### config.mk
export PLATFORM = ihp-sg13g2
export DESIGN_NAME = barrier_sync_unit
export DESIGN_NICKNAME = d
export VERILOG_FILES = /design/src/rtl/barrier_sync_unit_pkg.sv /design/src/rtl/barrier_sync_unit_channel.sv /design/src/rtl/barrier_sync_unit.sv
export SDC_FILE = /design/constraint.sdc
export NUM_CORES = 1
export LEC_CHECK = 0
export ABC_AREA = 1
export BUFFER_PORTS_ARGS = -buffer_cell sg13g2_buf_2
export CAP_MARGIN = 20
export CORE_MARGIN = 24
export CORE_UTILIZATION = 51
export CTS_CLUSTER_SIZE = 6
export DETAILED_ROUTE_END_ITERATION = 10
export PLACE_DENSITY = 0.71
export SLEW_MARGIN = 20
export SYNTH_ARGS = -nofsm -noshare
export SYNTH_HDL_FRONTEND = slang
export SYNTH_HIERARCHICAL = 1
export SYNTH_SLANG_ARGS = --single-unit
export TNS_END_PERCENT = 20
### constraint.sdc
create_clock -name clk -period 2.62 [get_ports clk]
set_input_delay 0.262 -clock clk [delete_from_list [all_inputs] [get_ports clk]]
set_output_delay 0.262 -clock clk [all_outputs]
set_load 0.005 [all_outputs]
### src/rtl/barrier_sync_unit_pkg.sv
// barrier_sync_unit_pkg
//   Shared definitions for the barrier synchronizer: per-channel state
//   encoding, default widths and a helper for the barrier-id width.
package barrier_sync_unit_pkg;

  typedef enum logic {
    BAR_IDLE  = 1'b0,
    BAR_ARMED = 1'b1
  } bar_state_e;

  localparam int unsigned DEF_NUM_PE  = 16;
  localparam int unsigned DEF_NUM_BAR = 4;
  localparam int unsigned DEF_GEN_W   = 4;
  localparam int unsigned DEF_TO_W    = 16;

  // Barrier-id width: clog2 of the channel count, never below one bit.
  function automatic int unsigned bid_width(input int unsigned n);
    return (n <= 2) ? 1 : $clog2(n);
  endfunction

endpackage

### src/rtl/barrier_sync_unit_channel.sv
// barrier_channel
//   One barrier channel: IDLE/ARMED FSM, latched configuration, per-PE
//   arrival bits, timeout timer, generation counter and sticky errors.
// Ports:
//   clk, rst_n      clock, asynchronous active-low reset
//   cfg_accept      configuration handshake for this channel (only while IDLE)
//   cfg_mask/_persistent/_timeout  configuration payload
//   arrive          lanes arriving for this channel this cycle
//   err_clr         clears sticky error flags
//   idle            channel is IDLE
//   release_vec     registered one-cycle release pulse (participant mask)
//   gen             completed-generation count
//   err_timeout     sticky timeout flag
//   err_stray       sticky stray-arrival flag
module barrier_channel
  import barrier_sync_unit_pkg::*;
#(
  parameter int unsigned NUM_PE = DEF_NUM_PE,
  parameter int unsigned GEN_W  = DEF_GEN_W,
  parameter int unsigned TO_W   = DEF_TO_W
) (
  input  logic              clk,
  input  logic              rst_n,
  input  logic              cfg_accept,
  input  logic [NUM_PE-1:0] cfg_mask,
  input  logic              cfg_persistent,
  input  logic [TO_W-1:0]   cfg_timeout,
  input  logic [NUM_PE-1:0] arrive,
  input  logic              err_clr,
  output logic              idle,
  output logic [NUM_PE-1:0] release_vec,
  output logic [GEN_W-1:0]  gen,
  output logic              err_timeout,
  output logic              err_stray
);

  bar_state_e        state_q, state_d;
  logic [NUM_PE-1:0] mask_q, mask_d;
  logic              pers_q, pers_d;
  logic [TO_W-1:0]   tmo_q, tmo_d;
  logic [NUM_PE-1:0] arrived_q, arrived_d;
  logic [TO_W-1:0]   timer_q, timer_d;
  logic [GEN_W-1:0]  gen_q, gen_d;
  logic [NUM_PE-1:0] rel_q, rel_d;
  logic              err_to_q, err_to_d;
  logic              err_st_q, err_st_d;

  logic [NUM_PE-1:0] valid_arr;
  logic [TO_W-1:0]   timer_inc;
  logic              stray;
  logic              complete;
  logic              expire;

  always_comb begin
    state_d   = state_q;
    mask_d    = mask_q;
    pers_d    = pers_q;
    tmo_d     = tmo_q;
    arrived_d = arrived_q;
    timer_d   = timer_q;
    gen_d     = gen_q;
    rel_d     = '0;
    valid_arr = '0;
    stray     = 1'b0;
    complete  = 1'b0;
    expire    = 1'b0;
    timer_inc = timer_q + TO_W'(1);

    case (state_q)
      BAR_IDLE: begin
        // Any arrival while idle is stray, including the accept cycle.
        stray = |arrive;
        if (cfg_accept && (cfg_mask != '0)) begin
          mask_d    = cfg_mask;
          pers_d    = cfg_persistent;
          tmo_d     = cfg_timeout;
          arrived_d = '0;
          timer_d   = '0;
          state_d   = BAR_ARMED;
        end
      end
      BAR_ARMED: begin
        valid_arr = arrive & mask_q;
        stray     = |(arrive & ~mask_q);
        complete  = ((arrived_q | valid_arr) == mask_q);
        // Fires on the cycle in which the timer would reach the limit.
        expire    = (tmo_q != '0) && (timer_inc == tmo_q);
        if (complete) begin
          rel_d     = mask_q;
          gen_d     = gen_q + GEN_W'(1);
          arrived_d = '0;
          timer_d   = '0;
          state_d   = pers_q ? BAR_ARMED : BAR_IDLE;
        end else if (expire) begin
          arrived_d = '0;
          timer_d   = '0;
          state_d   = BAR_IDLE;
        end else begin
          arrived_d = arrived_q | valid_arr;
          if (tmo_q != '0) begin
            timer_d = timer_inc;
          end
        end
      end
      default: state_d = BAR_IDLE;
    endcase

    // A new error in the clear cycle keeps the flag set.
    err_to_d = (err_to_q & ~err_clr) | (expire & ~complete);
    err_st_d = (err_st_q & ~err_clr) | stray;
  end

  always_ff @(posedge clk or negedge rst_n) begin
    if (!rst_n) begin
      state_q   <= BAR_IDLE;
      mask_q    <= '0;
      pers_q    <= 1'b0;
      tmo_q     <= '0;
      arrived_q <= '0;
      timer_q   <= '0;
      gen_q     <= '0;
      rel_q     <= '0;
      err_to_q  <= 1'b0;
      err_st_q  <= 1'b0;
    end else begin
      state_q   <= state_d;
      mask_q    <= mask_d;
      pers_q    <= pers_d;
      tmo_q     <= tmo_d;
      arrived_q <= arrived_d;
      timer_q   <= timer_d;
      gen_q     <= gen_d;
      rel_q     <= rel_d;
      err_to_q  <= err_to_d;
      err_st_q  <= err_st_d;
    end
  end

  assign idle        = (state_q == BAR_IDLE);
  assign release_vec = rel_q;
  assign gen         = gen_q;
  assign err_timeout = err_to_q;
  assign err_stray   = err_st_q;

endmodule

### src/rtl/barrier_sync_unit.sv
// barrier_sync_unit
//   Multi-channel barrier synchronizer for the PE array.
// Ports:
//   clk, rst_n       clock, asynchronous active-low reset
//   cfg_valid/ready  configuration handshake; ready = target channel IDLE
//   cfg_bar_id, cfg_mask, cfg_persistent, cfg_timeout  configuration payload
//   pe_arrive        per-PE arrival pulse
//   pe_bar_id        per-PE barrier id (BID_W bits per lane)
//   pe_release       registered release pulse, OR of all channels
//   bar_active       per-channel ARMED status
//   bar_gen          per-channel generation count (GEN_W bits per channel)
//   err_timeout      per-channel sticky timeout flag
//   err_stray        per-channel sticky stray-arrival flag
//   err_clr          clears all sticky error flags
module barrier_sync_unit
  import barrier_sync_unit_pkg::*;
#(
  parameter int unsigned NUM_PE  = DEF_NUM_PE,
  parameter int unsigned NUM_BAR = DEF_NUM_BAR,
  parameter int unsigned BID_W   = bid_width(NUM_BAR),
  parameter int unsigned GEN_W   = DEF_GEN_W,
  parameter int unsigned TO_W    = DEF_TO_W
) (
  input  logic                     clk,
  input  logic                     rst_n,
  input  logic                     cfg_valid,
  output logic                     cfg_ready,
  input  logic [BID_W-1:0]         cfg_bar_id,
  input  logic [NUM_PE-1:0]        cfg_mask,
  input  logic                     cfg_persistent,
  input  logic [TO_W-1:0]          cfg_timeout,
  input  logic [NUM_PE-1:0]        pe_arrive,
  input  logic [NUM_PE*BID_W-1:0]  pe_bar_id,
  output logic [NUM_PE-1:0]        pe_release,
  output logic [NUM_BAR-1:0]       bar_active,
  output logic [NUM_BAR*GEN_W-1:0] bar_gen,
  output logic [NUM_BAR-1:0]       err_timeout,
  output logic [NUM_BAR-1:0]       err_stray,
  input  logic                     err_clr
);

  logic [NUM_BAR-1:0]      idle;
  logic [(1<<BID_W)-1:0]   idle_ext;
  logic [NUM_BAR-1:0]      cfg_accept;
  logic [NUM_PE-1:0]       arr    [NUM_BAR];
  logic [NUM_PE-1:0]       rel    [NUM_BAR];
  logic [GEN_W-1:0]        gen    [NUM_BAR];

  // Ids beyond NUM_BAR read as never-ready.
  always_comb begin
    idle_ext              = '0;
    idle_ext[NUM_BAR-1:0] = idle;
    cfg_ready             = idle_ext[cfg_bar_id];
  end

  always_comb begin
    for (int unsigned b = 0; b < NUM_BAR; b++) begin
      cfg_accept[b] = cfg_valid && cfg_ready && (cfg_bar_id == BID_W'(b));
      arr[b]        = '0;
      for (int unsigned i = 0; i < NUM_PE; i++) begin
        arr[b][i] = pe_arrive[i] && (pe_bar_id[i*BID_W +: BID_W] == BID_W'(b));
      end
    end
  end

  for (genvar b = 0; b < NUM_BAR; b++) begin : g_ch
    barrier_channel #(
      .NUM_PE (NUM_PE),
      .GEN_W  (GEN_W),
      .TO_W   (TO_W)
    ) u_ch (
      .clk            (clk),
      .rst_n          (rst_n),
      .cfg_accept     (cfg_accept[b]),
      .cfg_mask       (cfg_mask),
      .cfg_persistent (cfg_persistent),
      .cfg_timeout    (cfg_timeout),
      .arrive         (arr[b]),
      .err_clr        (err_clr),
      .idle           (idle[b]),
      .release_vec    (rel[b]),
      .gen            (gen[b]),
      .err_timeout    (err_timeout[b]),
      .err_stray      (err_stray[b])
    );
    assign bar_gen[b*GEN_W +: GEN_W] = gen[b];
  end

  assign bar_active = ~idle;

  always_comb begin
    pe_release = '0;
    for (int unsigned b = 0; b < NUM_BAR; b++) begin
      pe_release = pe_release | rel[b];
    end
  end

endmodule

==> impl_metrics.toml, run 1 <==
[status]
status = "finished, violations left"
violations = "fanout limit"

[timing]
fin_worst_skew_ns = 0.00736
hold_viol = 0
max_freq_ghz = 0.420
post-route-period-util_pct = 90.8
worst_pin_slew_ns = 0.500
drv_slew = 0
drv_fanout = 1
setup_viol = 0
fin_tns_setup_ns = 0
period_minus_slack_ns = 2.38
rsz0062_at_grt = "false"
relSlewSlack_pct = 80.0

[min_path]
worstHoldStart = "cfg_timeout[14]"
hp-class = "in2reg"

[floorplanning]
num_rows = 68
core_area_mm2 = 0.0672
fp.dieArea_mm2 = 0.0961
fp.dieW_um = 310
tap-cell-count = 0
pin_count = 132
die_y_um = 310
initial_core_util_pct = 52.1

[drt]
vias = 17600
vias_per_cell = 6.51
drt_wl_total_um = 82200
drtIter0Drc = 1227
wl_metal2_um = 41500
wl_per_cell_um = 30.3
drtAntennaViolNets = 0
drc = 0
route.metal4.wl_um = 5400
routed-wl-metal3_um = 35200
firstDrtPassIters = 5

[critical_path]
cp_data_arrival_time_ns = 2.65
required_ns = 2.89
reg2reg_slack_ns = 0.24
startpoint = "g_ch[2].u_ch/timer_q[0]"
rr_startpoint = "g_ch[2].u_ch/timer_q[0]"
startpoint_type = "flip-flop"
timing_worst_setup_path_type = "reg2reg"
cp_max_fo = 8
endpoint_kind = "flip-flop"

[global_route]
antenna_found_initial = 0
gr-usage-all-layers_pct = 10.9
grt_remaining_overflow = 0
grt_pass1_vias = 17100
grt_pass1_wl_um = 123000
grt_max_degree = 17

[place]
io_buffers = 131
dp_hpwl_um = 65100
routabilityCongestion = 0.554
placed_area_mm2 = 0.0364

[layout]
antenna_cells = 0
area_growth_pct = 14.7
fin_util_pct = 59.7
fin_area_mm2 = 0.0401
drive_gt1_share_pct = 10.9
fill_cells = 3529
nets = 2793

[clock_tree]
clock_latency_ns = 0.40
cts_buffers = 76
clock_path_buffers = 3
htreeDepth = 4
clkSlewWorstSetupHoldPaths_ns = 0.02
cts.sinks = 352
cts-root-buf = "buf_8"
cts_tree = "done"
hold_buffers = 0

[synth]
synth_ff_type = "dfrbpq_1"
ys_seq_elements = 352
synth_simple_gate_area_share_pct = 31.4
yosysWarnings = 7
syn_inst = 2362
synth_top_cell_by_area = "dfrbpq_1"
synth_commonest_cells = "530 x nand2_1, 352 x dfrbpq_1, 267 x inv_1"
synth_area_mm2 = 0.0350
synth_nets = 2449
yosysTopAreaCellShare_pct = 49.3
synth_most_common_cell = "nand2_1"
synth_area_leaders = "dfrbpq_1 49%, nand2_1 11%, nand3_1 5.8%"
synth_cell_types = 34
synth_comb_area_leader = "simple AND/OR/NAND/NOR gates"
synth_area_per_cell_um2 = 14.8
synthMuxAreaShare_pct = 0.778
synth_compound_area_share_pct = 7.49
synth_xor_area_share_pct = 2.82
yosysSeqAreaShare_pct = 49.3

[power_and_ir_drop]
p_leak_nw = 1940
p_total_mw = 20.7
ir_worst_vdd_mv = 13.9
power_density_mw_per_mm2 = 515

[run]
cap_viol_max_count = 0
-- cell families after synthesis --
group                     Yosys count
buffers and inverters             360
muxes                              15
and+or+nand+nor                  1313
AOI/OAI and AO/OA                 254
DFF                               352
xor gates and xnor gates           68
-- where the power goes --
| part | switching [mW] | total, mW | internal [mW] |
|---|---|---|---|
| sequential | 0.761 | 10.2 | 9.49 |
| combinational | 2.54 | 4.12 | 1.58 |
| clock | 1.86 | 6.32 | 4.45 |
| total | 5.16 | 20.7 | 15.5 |
-- metal layers --
layer / GRT usage (%) / share of wire (%) / vias up
Metal2: 26.6 / 50 / 8231
Metal1: - / - / 8729
Metal4: 1.10 / 6.6 / 8
Metal5: 0 / 0.051 / -
Metal3: 16.9 / 43 / 665
-- layout by cell type (no fill, tap or decap), types with 30 or more instances in the layout --
master / synthesis / layout
buf_2: 6 / 143
xnor2_1: 51 / 51
buf_16: 15 / 80
buf_1: 53 / 212
nor4_1: 46 / 46
dfrbpq_1: 352 / 352
inv_1: 267 / 267
nor2_1: 226 / 226
nor2b_1: 30 / 30
nand2_1: 530 / 530
a21o_1: 58 / 58
o21ai_1: 141 / 141
nand3_1: 223 / 223
nand2_2: 39 / 39
nor3_1: 121 / 121
-- worst paths after layout --
check / to / cells after the start
worst max-delay path: g_ch[2].u_ch/timer_q[6] / 18
worst min-delay path: g_ch[2].u_ch/tmo_q[14] / 3
worst max register to register: g_ch[2].u_ch/timer_q[6] / 18
worst min register to register: g_ch[2].u_ch/gen[3] / 1
max in group asynchronous: g_ch[0].u_ch/arrived_q[13] / 4
min in group asynchronous: g_ch[1].u_ch/tmo_q[1] / 1
-- sequential cells by signal, indices dropped and copies added, names as in the netlist --
register	cells
g_ch.u_ch/arrived_q	64
g_ch.u_ch/mask_q	64
g_ch.u_ch/release_vec	64
g_ch.u_ch/timer_q	64
g_ch.u_ch/tmo_q	64
g_ch.u_ch/gen	16
g_ch.u_ch/err_stray	4
g_ch.u_ch/err_timeout	4
g_ch.u_ch/pers_q	4
g_ch.u_ch/state_q	4
-- worst max-delay path, cell delays in order, from the launching register on --
cell	delay (ns)
dfrbpq_1	0.27
nand2_2	0.10
nor3_2	0.14
nand3_1	0.19
nor3_2	0.13
nand3_1	0.21
buf_1	0.13
nor2_2	0.04
nand3_1	0.11
nor2_2	0.09
nand3_1	0.13
nand2_2	0.08
nand2_2	0.05
nand2_2	0.03
nand3_1	0.10
buf_1	0.14
buf_1	0.17
nand3_1	0.08
nand2_1	0.06
-- per-stage QoR --
stage / setup WS (ns) / hold slack [ns] / instances
after floorplan: 0.763 / 0.264 / 2362
after global placement: 0.213 / 0.270 / 2622
after detailed placement: 0.159 / 0.278 / 2622
after CTS: 0.145 / 0.0574 / 2704
after global routing: 0.00564 / 0.0590 / 2710
final: 0.240 / 0.0934 / 2710
-- repair_timing --
| action | CTS | global route |
|---|---|---|
| resized for setup | 0 | 0 |
| setup endpoints to repair | 0 | 24 |
| setup buffers | 0 | 6 |
-- area by class of cell --
class | instances | area (um^2) | area share (%)
clock buffer | 81 | 3650 | 9.10
clock inverter | 1 | 7.26 | 0.0181
inverter | 269 | 1470 | 3.66
multi-input combinational | 1650 | 14900 | 37.1
sequential | 352 | 17200 | 43.0
timing repair buffer | 357 | 2880 | 7.18
(Power assumes the default switching activity.)
==> inputs of run 2 (changes only) <==
- PLACE_DENSITY: 0.71 -> not set
- PLACE_DENSITY_LB_ADDON: not set -> 0.05
==> impl_metrics.toml, run 2 (synthesis gave the netlist of run 1 again) <==
[timing]
relSlewSlack_pct = 83.3
drv_slew = 0
setup_slack_ns = 0.211
drv_fanout = 1
hold_viol = 0
fin_tns_setup_ns = 0
rsz0062_at_grt = "true"
max_freq_ghz = 0.415
setup_viol = 0
worst_pin_slew_ns = 0.420
period_minus_slack_ns = 2.41
fin_worst_skew_ns = 0.0159
post-route-period-util_pct = 91.9

[drt]
drt_wl_total_um = 82800
vias_per_cell = 6.33
drtAntennaViolNets = 0
vias = 17200
drtIter0Drc = 1050
wl_per_cell_um = 30.5
firstDrtPassIters = 5
drc = 0

[critical_path]
reg2reg_slack_ns = 0.21
startpoint = "g_ch[2].u_ch/timer_q[0]"
crit_end = "g_ch[2].u_ch/timer_q[5]"
cp_max_fo = 8
timing_worst_setup_path_type = "reg2reg"
endpoint_kind = "flip-flop"
required_ns = 2.89
rr_startpoint = "g_ch[2].u_ch/timer_q[0]"
cp_data_arrival_time_ns = 2.68
startpoint_type = "flip-flop"
worstRegToRegCells = 13
r2r_end = "g_ch[2].u_ch/timer_q[5]"

[power_and_ir_drop]
p_comb_share_pct = 19.7
p_leak_nw = 1920
power_density_mw_per_mm2 = 514
netSwitchingFraction_pct = 24.9
ir_worst_vdd_mv = 14.7
pwr-share-seq_pct = 49.6
p_int_mw = 15.5
p_total_mw = 20.7
switchingPower_mw = 5.15
p_clk_share_pct = 30.7

[clock_tree]
cts-root-buf = "buf_8"
cts.sinks = 352
cts_tree = "done"
clkSlewWorstSetupHoldPaths_ns = 0.02
cts_buffers = 76
clock_latency_ns = 0.41
htreeDepth = 4
clock_path_buffers = 3

[place]
io_buffers = 131
dp_hpwl_um = 66200
dp_slack_ns = 0.123
placed_cells = 2634
routabilityCongestion = 0.572

[layout]
layout_commonest_cell = "nand2_1"
fill_cells = 3643
fin_util_pct = 59.8
multi_input_area_mm2 = 0.0149
drive_gt1_share_pct = 11.1
area_growth_pct = 14.9
antenna_cells = 0
seqCellArea_mm2 = 0.0173
final_cells = 2717
final_cell_mix = "530 x nand2_1, 348 x dfrbpq_1, 267 x inv_1, 226 x nor2_1, 223 x nand3_1"
nets = 2800

[floorplanning]
num_rows = 68
fp.dieArea_mm2 = 0.0961
pin_count = 132
fp.dieW_um = 310
die_y_um = 310
core_area_mm2 = 0.0672
initial_core_util_pct = 52.1
tap-cell-count = 0

[global_route]
grt_pass1_vias = 16900
grt_pass1_wl_um = 124000
antenna_found_initial = 1
grt_max_degree = 17
gr-usage-all-layers_pct = 11.1
grt_remaining_overflow = 0

[min_path]
hold_depth = 3
hp-class = "in2reg"

[status]
status = "finished, violations left"
violations = "fanout limit"

[run]
cap_viol_max_count = 0
-- run 2: changes by cell type in the layout (fill, tap and decap cells not counted), sizes merged --
cell | previous run | this run
buf | 438 | 445
-- run 2: power by group through the flow --
stage          logic [mW]  registers [mW]  clock network (mW)
2_1_floorplan        3.02            10.0                   0
3_3_place_gp         3.95            10.3                   0
3_5_place_dp         4.02            10.3                   0
4_1_cts              4.05            10.2                6.39
5_1_grt              4.58            10.4                6.61
6_report             4.08            10.2                6.35
-- run 2: cell type report --
| cell class | count | area share [%] |
|---|---|---|
| Clock buffer | 81 | 9.08 |
| Clock inverter | 1 | 0.0180 |
| Inverter | 269 | 3.65 |
| Multi-Input combinational cell | 1650 | 37.0 |
| Sequential cell | 352 | 42.9 |
| Timing Repair Buffer | 364 | 7.35 |
-- run 2: repair_timing --
action                     4_1_cts  5_1_grt
hold buffers                     0        0
gates resized for setup          0        6
setup endpoints to repair        0      110
setup buffers                    0        1
-- run 2: worst min-delay path by stage --
stage,startpoint,end,slack [ns]
2_1_floorplan,g_ch[3].u_ch/gen[3],g_ch[3].u_ch/gen[3],0.26
3_3_place_gp,g_ch[3].u_ch/gen[3],g_ch[3].u_ch/gen[3],0.27
3_5_place_dp,g_ch[3].u_ch/gen[3],g_ch[3].u_ch/gen[3],0.27
4_1_cts,cfg_timeout[15],g_ch[1].u_ch/tmo_q[15],0.05
5_1_grt,cfg_timeout[15],g_ch[1].u_ch/tmo_q[15],0.05
6_report,cfg_timeout[15],g_ch[1].u_ch/tmo_q[15],0.1
-- run 2: worst max-delay path: stages (launching register included) --
cell	delay [ns]
dfrbpq_2	0.22
nand2_2	0.08
nor3_2	0.14
nand3_1	0.25
nor3_2	0.12
nand3_1	0.24
nor3_2	0.14
nand3_1	0.16
xor2_1	0.15
xnor2_1	0.11
nand3_1	0.34
buf_2	0.21
nand3_1	0.05
nand2_1	0.06
-- run 2: per-layer routing --
metal	track usage, %	routed length (um)
Metal2	27.3	42600
Metal3	17.4	36100
Metal4	0.493	3910
Metal5	0	156
-- run 2: metrics by stage --
| step | hold slack, ns | instance area [um^2] |
|---|---|---|
| global route | 0.0542 | 40200 |
| finish | 0.0958 | 40200 |
| CTS | 0.0464 | 40200 |
| detailed placement | 0.269 | 36500 |
| floorplan | 0.264 | 35000 |
| global placement | 0.268 | 36500 |
==> inputs of run 3 (changes only) <==
- SLEW_MARGIN: 20 -> not set
- SYNTH_HIERARCHICAL: 1 -> not set
==> impl_metrics.toml, run 3 <==
[status]
status = "finished, violations left"
violations = "fanout limit"

[layout]
fin_area_mm2 = 0.0398
antenna_cells = 0
nets = 2783
layout_commonest_cell = "nand2_1"
fin_util_pct = 59.4
final_cell_mix = "505 x nand2_1, 352 x dfrbpq_1, 280 x inv_1, 240 x nand3_1, 226 x buf_1"
area_growth_pct = 14.5
drive_gt1_share_pct = 11.3

[clock_tree]
htreeDepth = 4
cts.sinks = 352
clock_latency_ns = 0.40
cts_buffers = 76
clock_path_buffers = 3
cts-root-buf = "buf_8"
hold_buffers = 0
clkSlewWorstSetupHoldPaths_ns = 0.02
cts_tree = "done"

[timing]
relSlewSlack_pct = 83.6
period_minus_slack_ns = 2.35
post-route-period-util_pct = 89.6
rsz0062_at_grt = "true"
drv_slew = 0
worst_pin_slew_ns = 0.411
hold_viol = 0
max_freq_ghz = 0.426
fin_worst_skew_ns = 0.0119
drv_fanout = 1
holdWs_ns = 0.139
setup_slack_ns = 0.272
setup_viol = 0

[critical_path]
startpoint_type = "flip-flop"
reg2reg_slack_ns = 0.27
rr_startpoint = "g_ch[1].u_ch.timer_q[0]"
timing_worst_setup_path_type = "reg2reg"
endpoint_kind = "flip-flop"
worstRegToRegCells = 16
r2r_end = "g_ch[1].u_ch.arrived_q[12]"
required_ns = 2.90
cp_data_arrival_time_ns = 2.63
cp_max_fo = 7

[synth]
synth_most_common_cell = "nand2_1"
synth_cell_types = 34
yosysTopAreaCellShare_pct = 49.6
synth_area_leaders = "dfrbpq_1 50%, nand2_1 11%, nand3_1 6.3%"
yosysWarnings = 1
synth_commonest_cells = "506 x nand2_1, 352 x dfrbpq_1, 280 x inv_1"
synth_area_mm2 = 0.0348
synth_nets = 2485
synth_area_per_cell_um2 = 14.5
ys_seq_elements = 352
syn_inst = 2398
yosysSeqAreaShare_pct = 49.6
synth_top_cell_by_area = "dfrbpq_1"
synth_ff_type = "dfrbpq_1"

[global_route]
grt_pass1_vias = 17000
grt_remaining_overflow = 0
grt_pass1_wl_um = 123000
antenna_found_initial = 0
gr-usage-all-layers_pct = 11.3
grt_max_degree = 17

[floorplanning]
pin_count = 132
core_area_mm2 = 0.0670
fp.dieArea_mm2 = 0.0955
initial_core_util_pct = 51.9
fp.dieW_um = 309
num_rows = 68
die_y_um = 309
tap-cell-count = 0

[drt]
vias_per_cell = 6.28
drtIter0Drc = 1168
drtAntennaViolNets = 0
wl_per_cell_um = 30.6
firstDrtPassIters = 5
routed-wl-metal3_um = 35900
wl_metal2_um = 42900
drt_wl_total_um = 82600
vias = 17000
drc = 0
route.metal4.wl_um = 3780

[min_path]
hold_depth = 2
worstHoldStart = "err_clr"
hp-class = "in2reg"
min_to = "g_ch[3].u_ch.err_stray"

[power_and_ir_drop]
power_density_mw_per_mm2 = 524
p_total_mw = 20.9
ir_worst_vdd_mv = 11.0
p_leak_nw = 1930

[place]
placed_area_mm2 = 0.0361
dp_hpwl_um = 67800
io_buffers = 131
dp_slack_ns = 0.136
routabilityCongestion = 0.536

[run]
cap_viol_max_count = 0
-- run 3: cell count changes in the layout (fill, tap and decap cells not counted), moves of 11 or more --
| cell | delta |
|---|---|
| o21ai_1 | +70 |
| nor3_1 | -55 |
| a21o_1 | -33 |
| nand2_1 | -25 |
| nand3_1 | +17 |
| xor2_1 | +17 |
| mux2_1 | -15 |
| inv_1 | +13 |
| nor4_1 | -13 |
| nand2_2 | +12 |
| nand4_1 | +12 |
| nor2_1 | -11 |
-- run 3: through the flow --
step           cells  TNS (ns)
4_1_cts         2695         0
6_report        2700         0
3_3_place_gp    2613         0
3_5_place_dp    2613         0
5_1_grt         2700   -0.0122
2_1_floorplan   2398         0
-- run 3: per-layer routing --
layer	share of wire [%]	track usage, %	up-vias
Metal3	43	17.7	416
Metal4	4.6	0.436	7
Metal5	0.088	0	-
Metal1	-	-	8611
Metal2	52	28.3	7918
-- run 3: critical path: stages, from the launching register on --
cell and delay (ns):
dfrbpq_1 0.25, nand2_2 0.08, nor3_2 0.13, nand4_1 0.23
nor3_2 0.20, nand4_1 0.22, nor3_2 0.17, nand2_1 0.08
nand2b_1 0.07, nand2_2 0.07, nand2_2 0.04, nand2_2 0.04
nand3_1 0.04, buf_1 0.20, buf_1 0.20, nand3_1 0.17
nand2_2 0.05
-- run 3: area by class of cell --
| class | count | area (um^2) |
|---|---|---|
| Inverter | 282 | 1540 |
| Fill cell | 3626 | 27200 |
| Sequential cell | 352 | 17200 |
| Clock buffer | 81 | 3650 |
| Timing Repair Buffer | 375 | 3040 |
| Multi-Input combinational cell | 1609 | 14300 |
| Clock inverter | 1 | 7.26 |
-- run 3: worst max-delay path by stage --
stage | start | endpoint | slack (ns) | cells after the start
after CTS | g_ch[3].u_ch.timer_q[0] | g_ch[3].u_ch.timer_q[5] | 0.14 | 16
after global routing | g_ch[1].u_ch.timer_q[0] | g_ch[1].u_ch.arrived_q[12] | -0.01 | 16
after global placement | cfg_mask[15] | g_ch[0].u_ch.timer_q[12] | 0.22 | 14
after detailed placement | g_ch[3].u_ch.timer_q[0] | g_ch[3].u_ch.timer_q[5] | 0.14 | 16
final | g_ch[1].u_ch.timer_q[0] | g_ch[1].u_ch.arrived_q[12] | 0.27 | 16
after floorplan | g_ch[0].u_ch.timer_q[0] | g_ch[0].u_ch.arrived_q[10] | 0.73 | 19
-- run 3: where the power goes --
group          internal (mW)  switching (mW)
Clock                   4.46            1.89
Sequential              9.53            1.04
Combinational           1.58            2.37
Total                   15.6            5.31
-- run 3: kinds of logic (layout without fill, tap and decap cells) --
| group | count (synthesis) | after routing | synth area share (%) |
|---|---|---|---|
| flip-flops | 352 | 352 | 49.6 |
| AO/OA/AOI/OAI | 283 | 283 | 7.78 |
| XOR/XNOR | 78 | 78 | 3.26 |
| buffers and inverters | 437 | 739 | 9.21 |
| AND/OR/NAND/NOR | 1248 | 1248 | 30.2 |
-- run 3: what timing repair did --
item	in CTS	in global routing
gates resized for setup	0	1
setup buffers	0	5
endpoints found under the setup margin	0	65
hold endpoints to repair	0	0
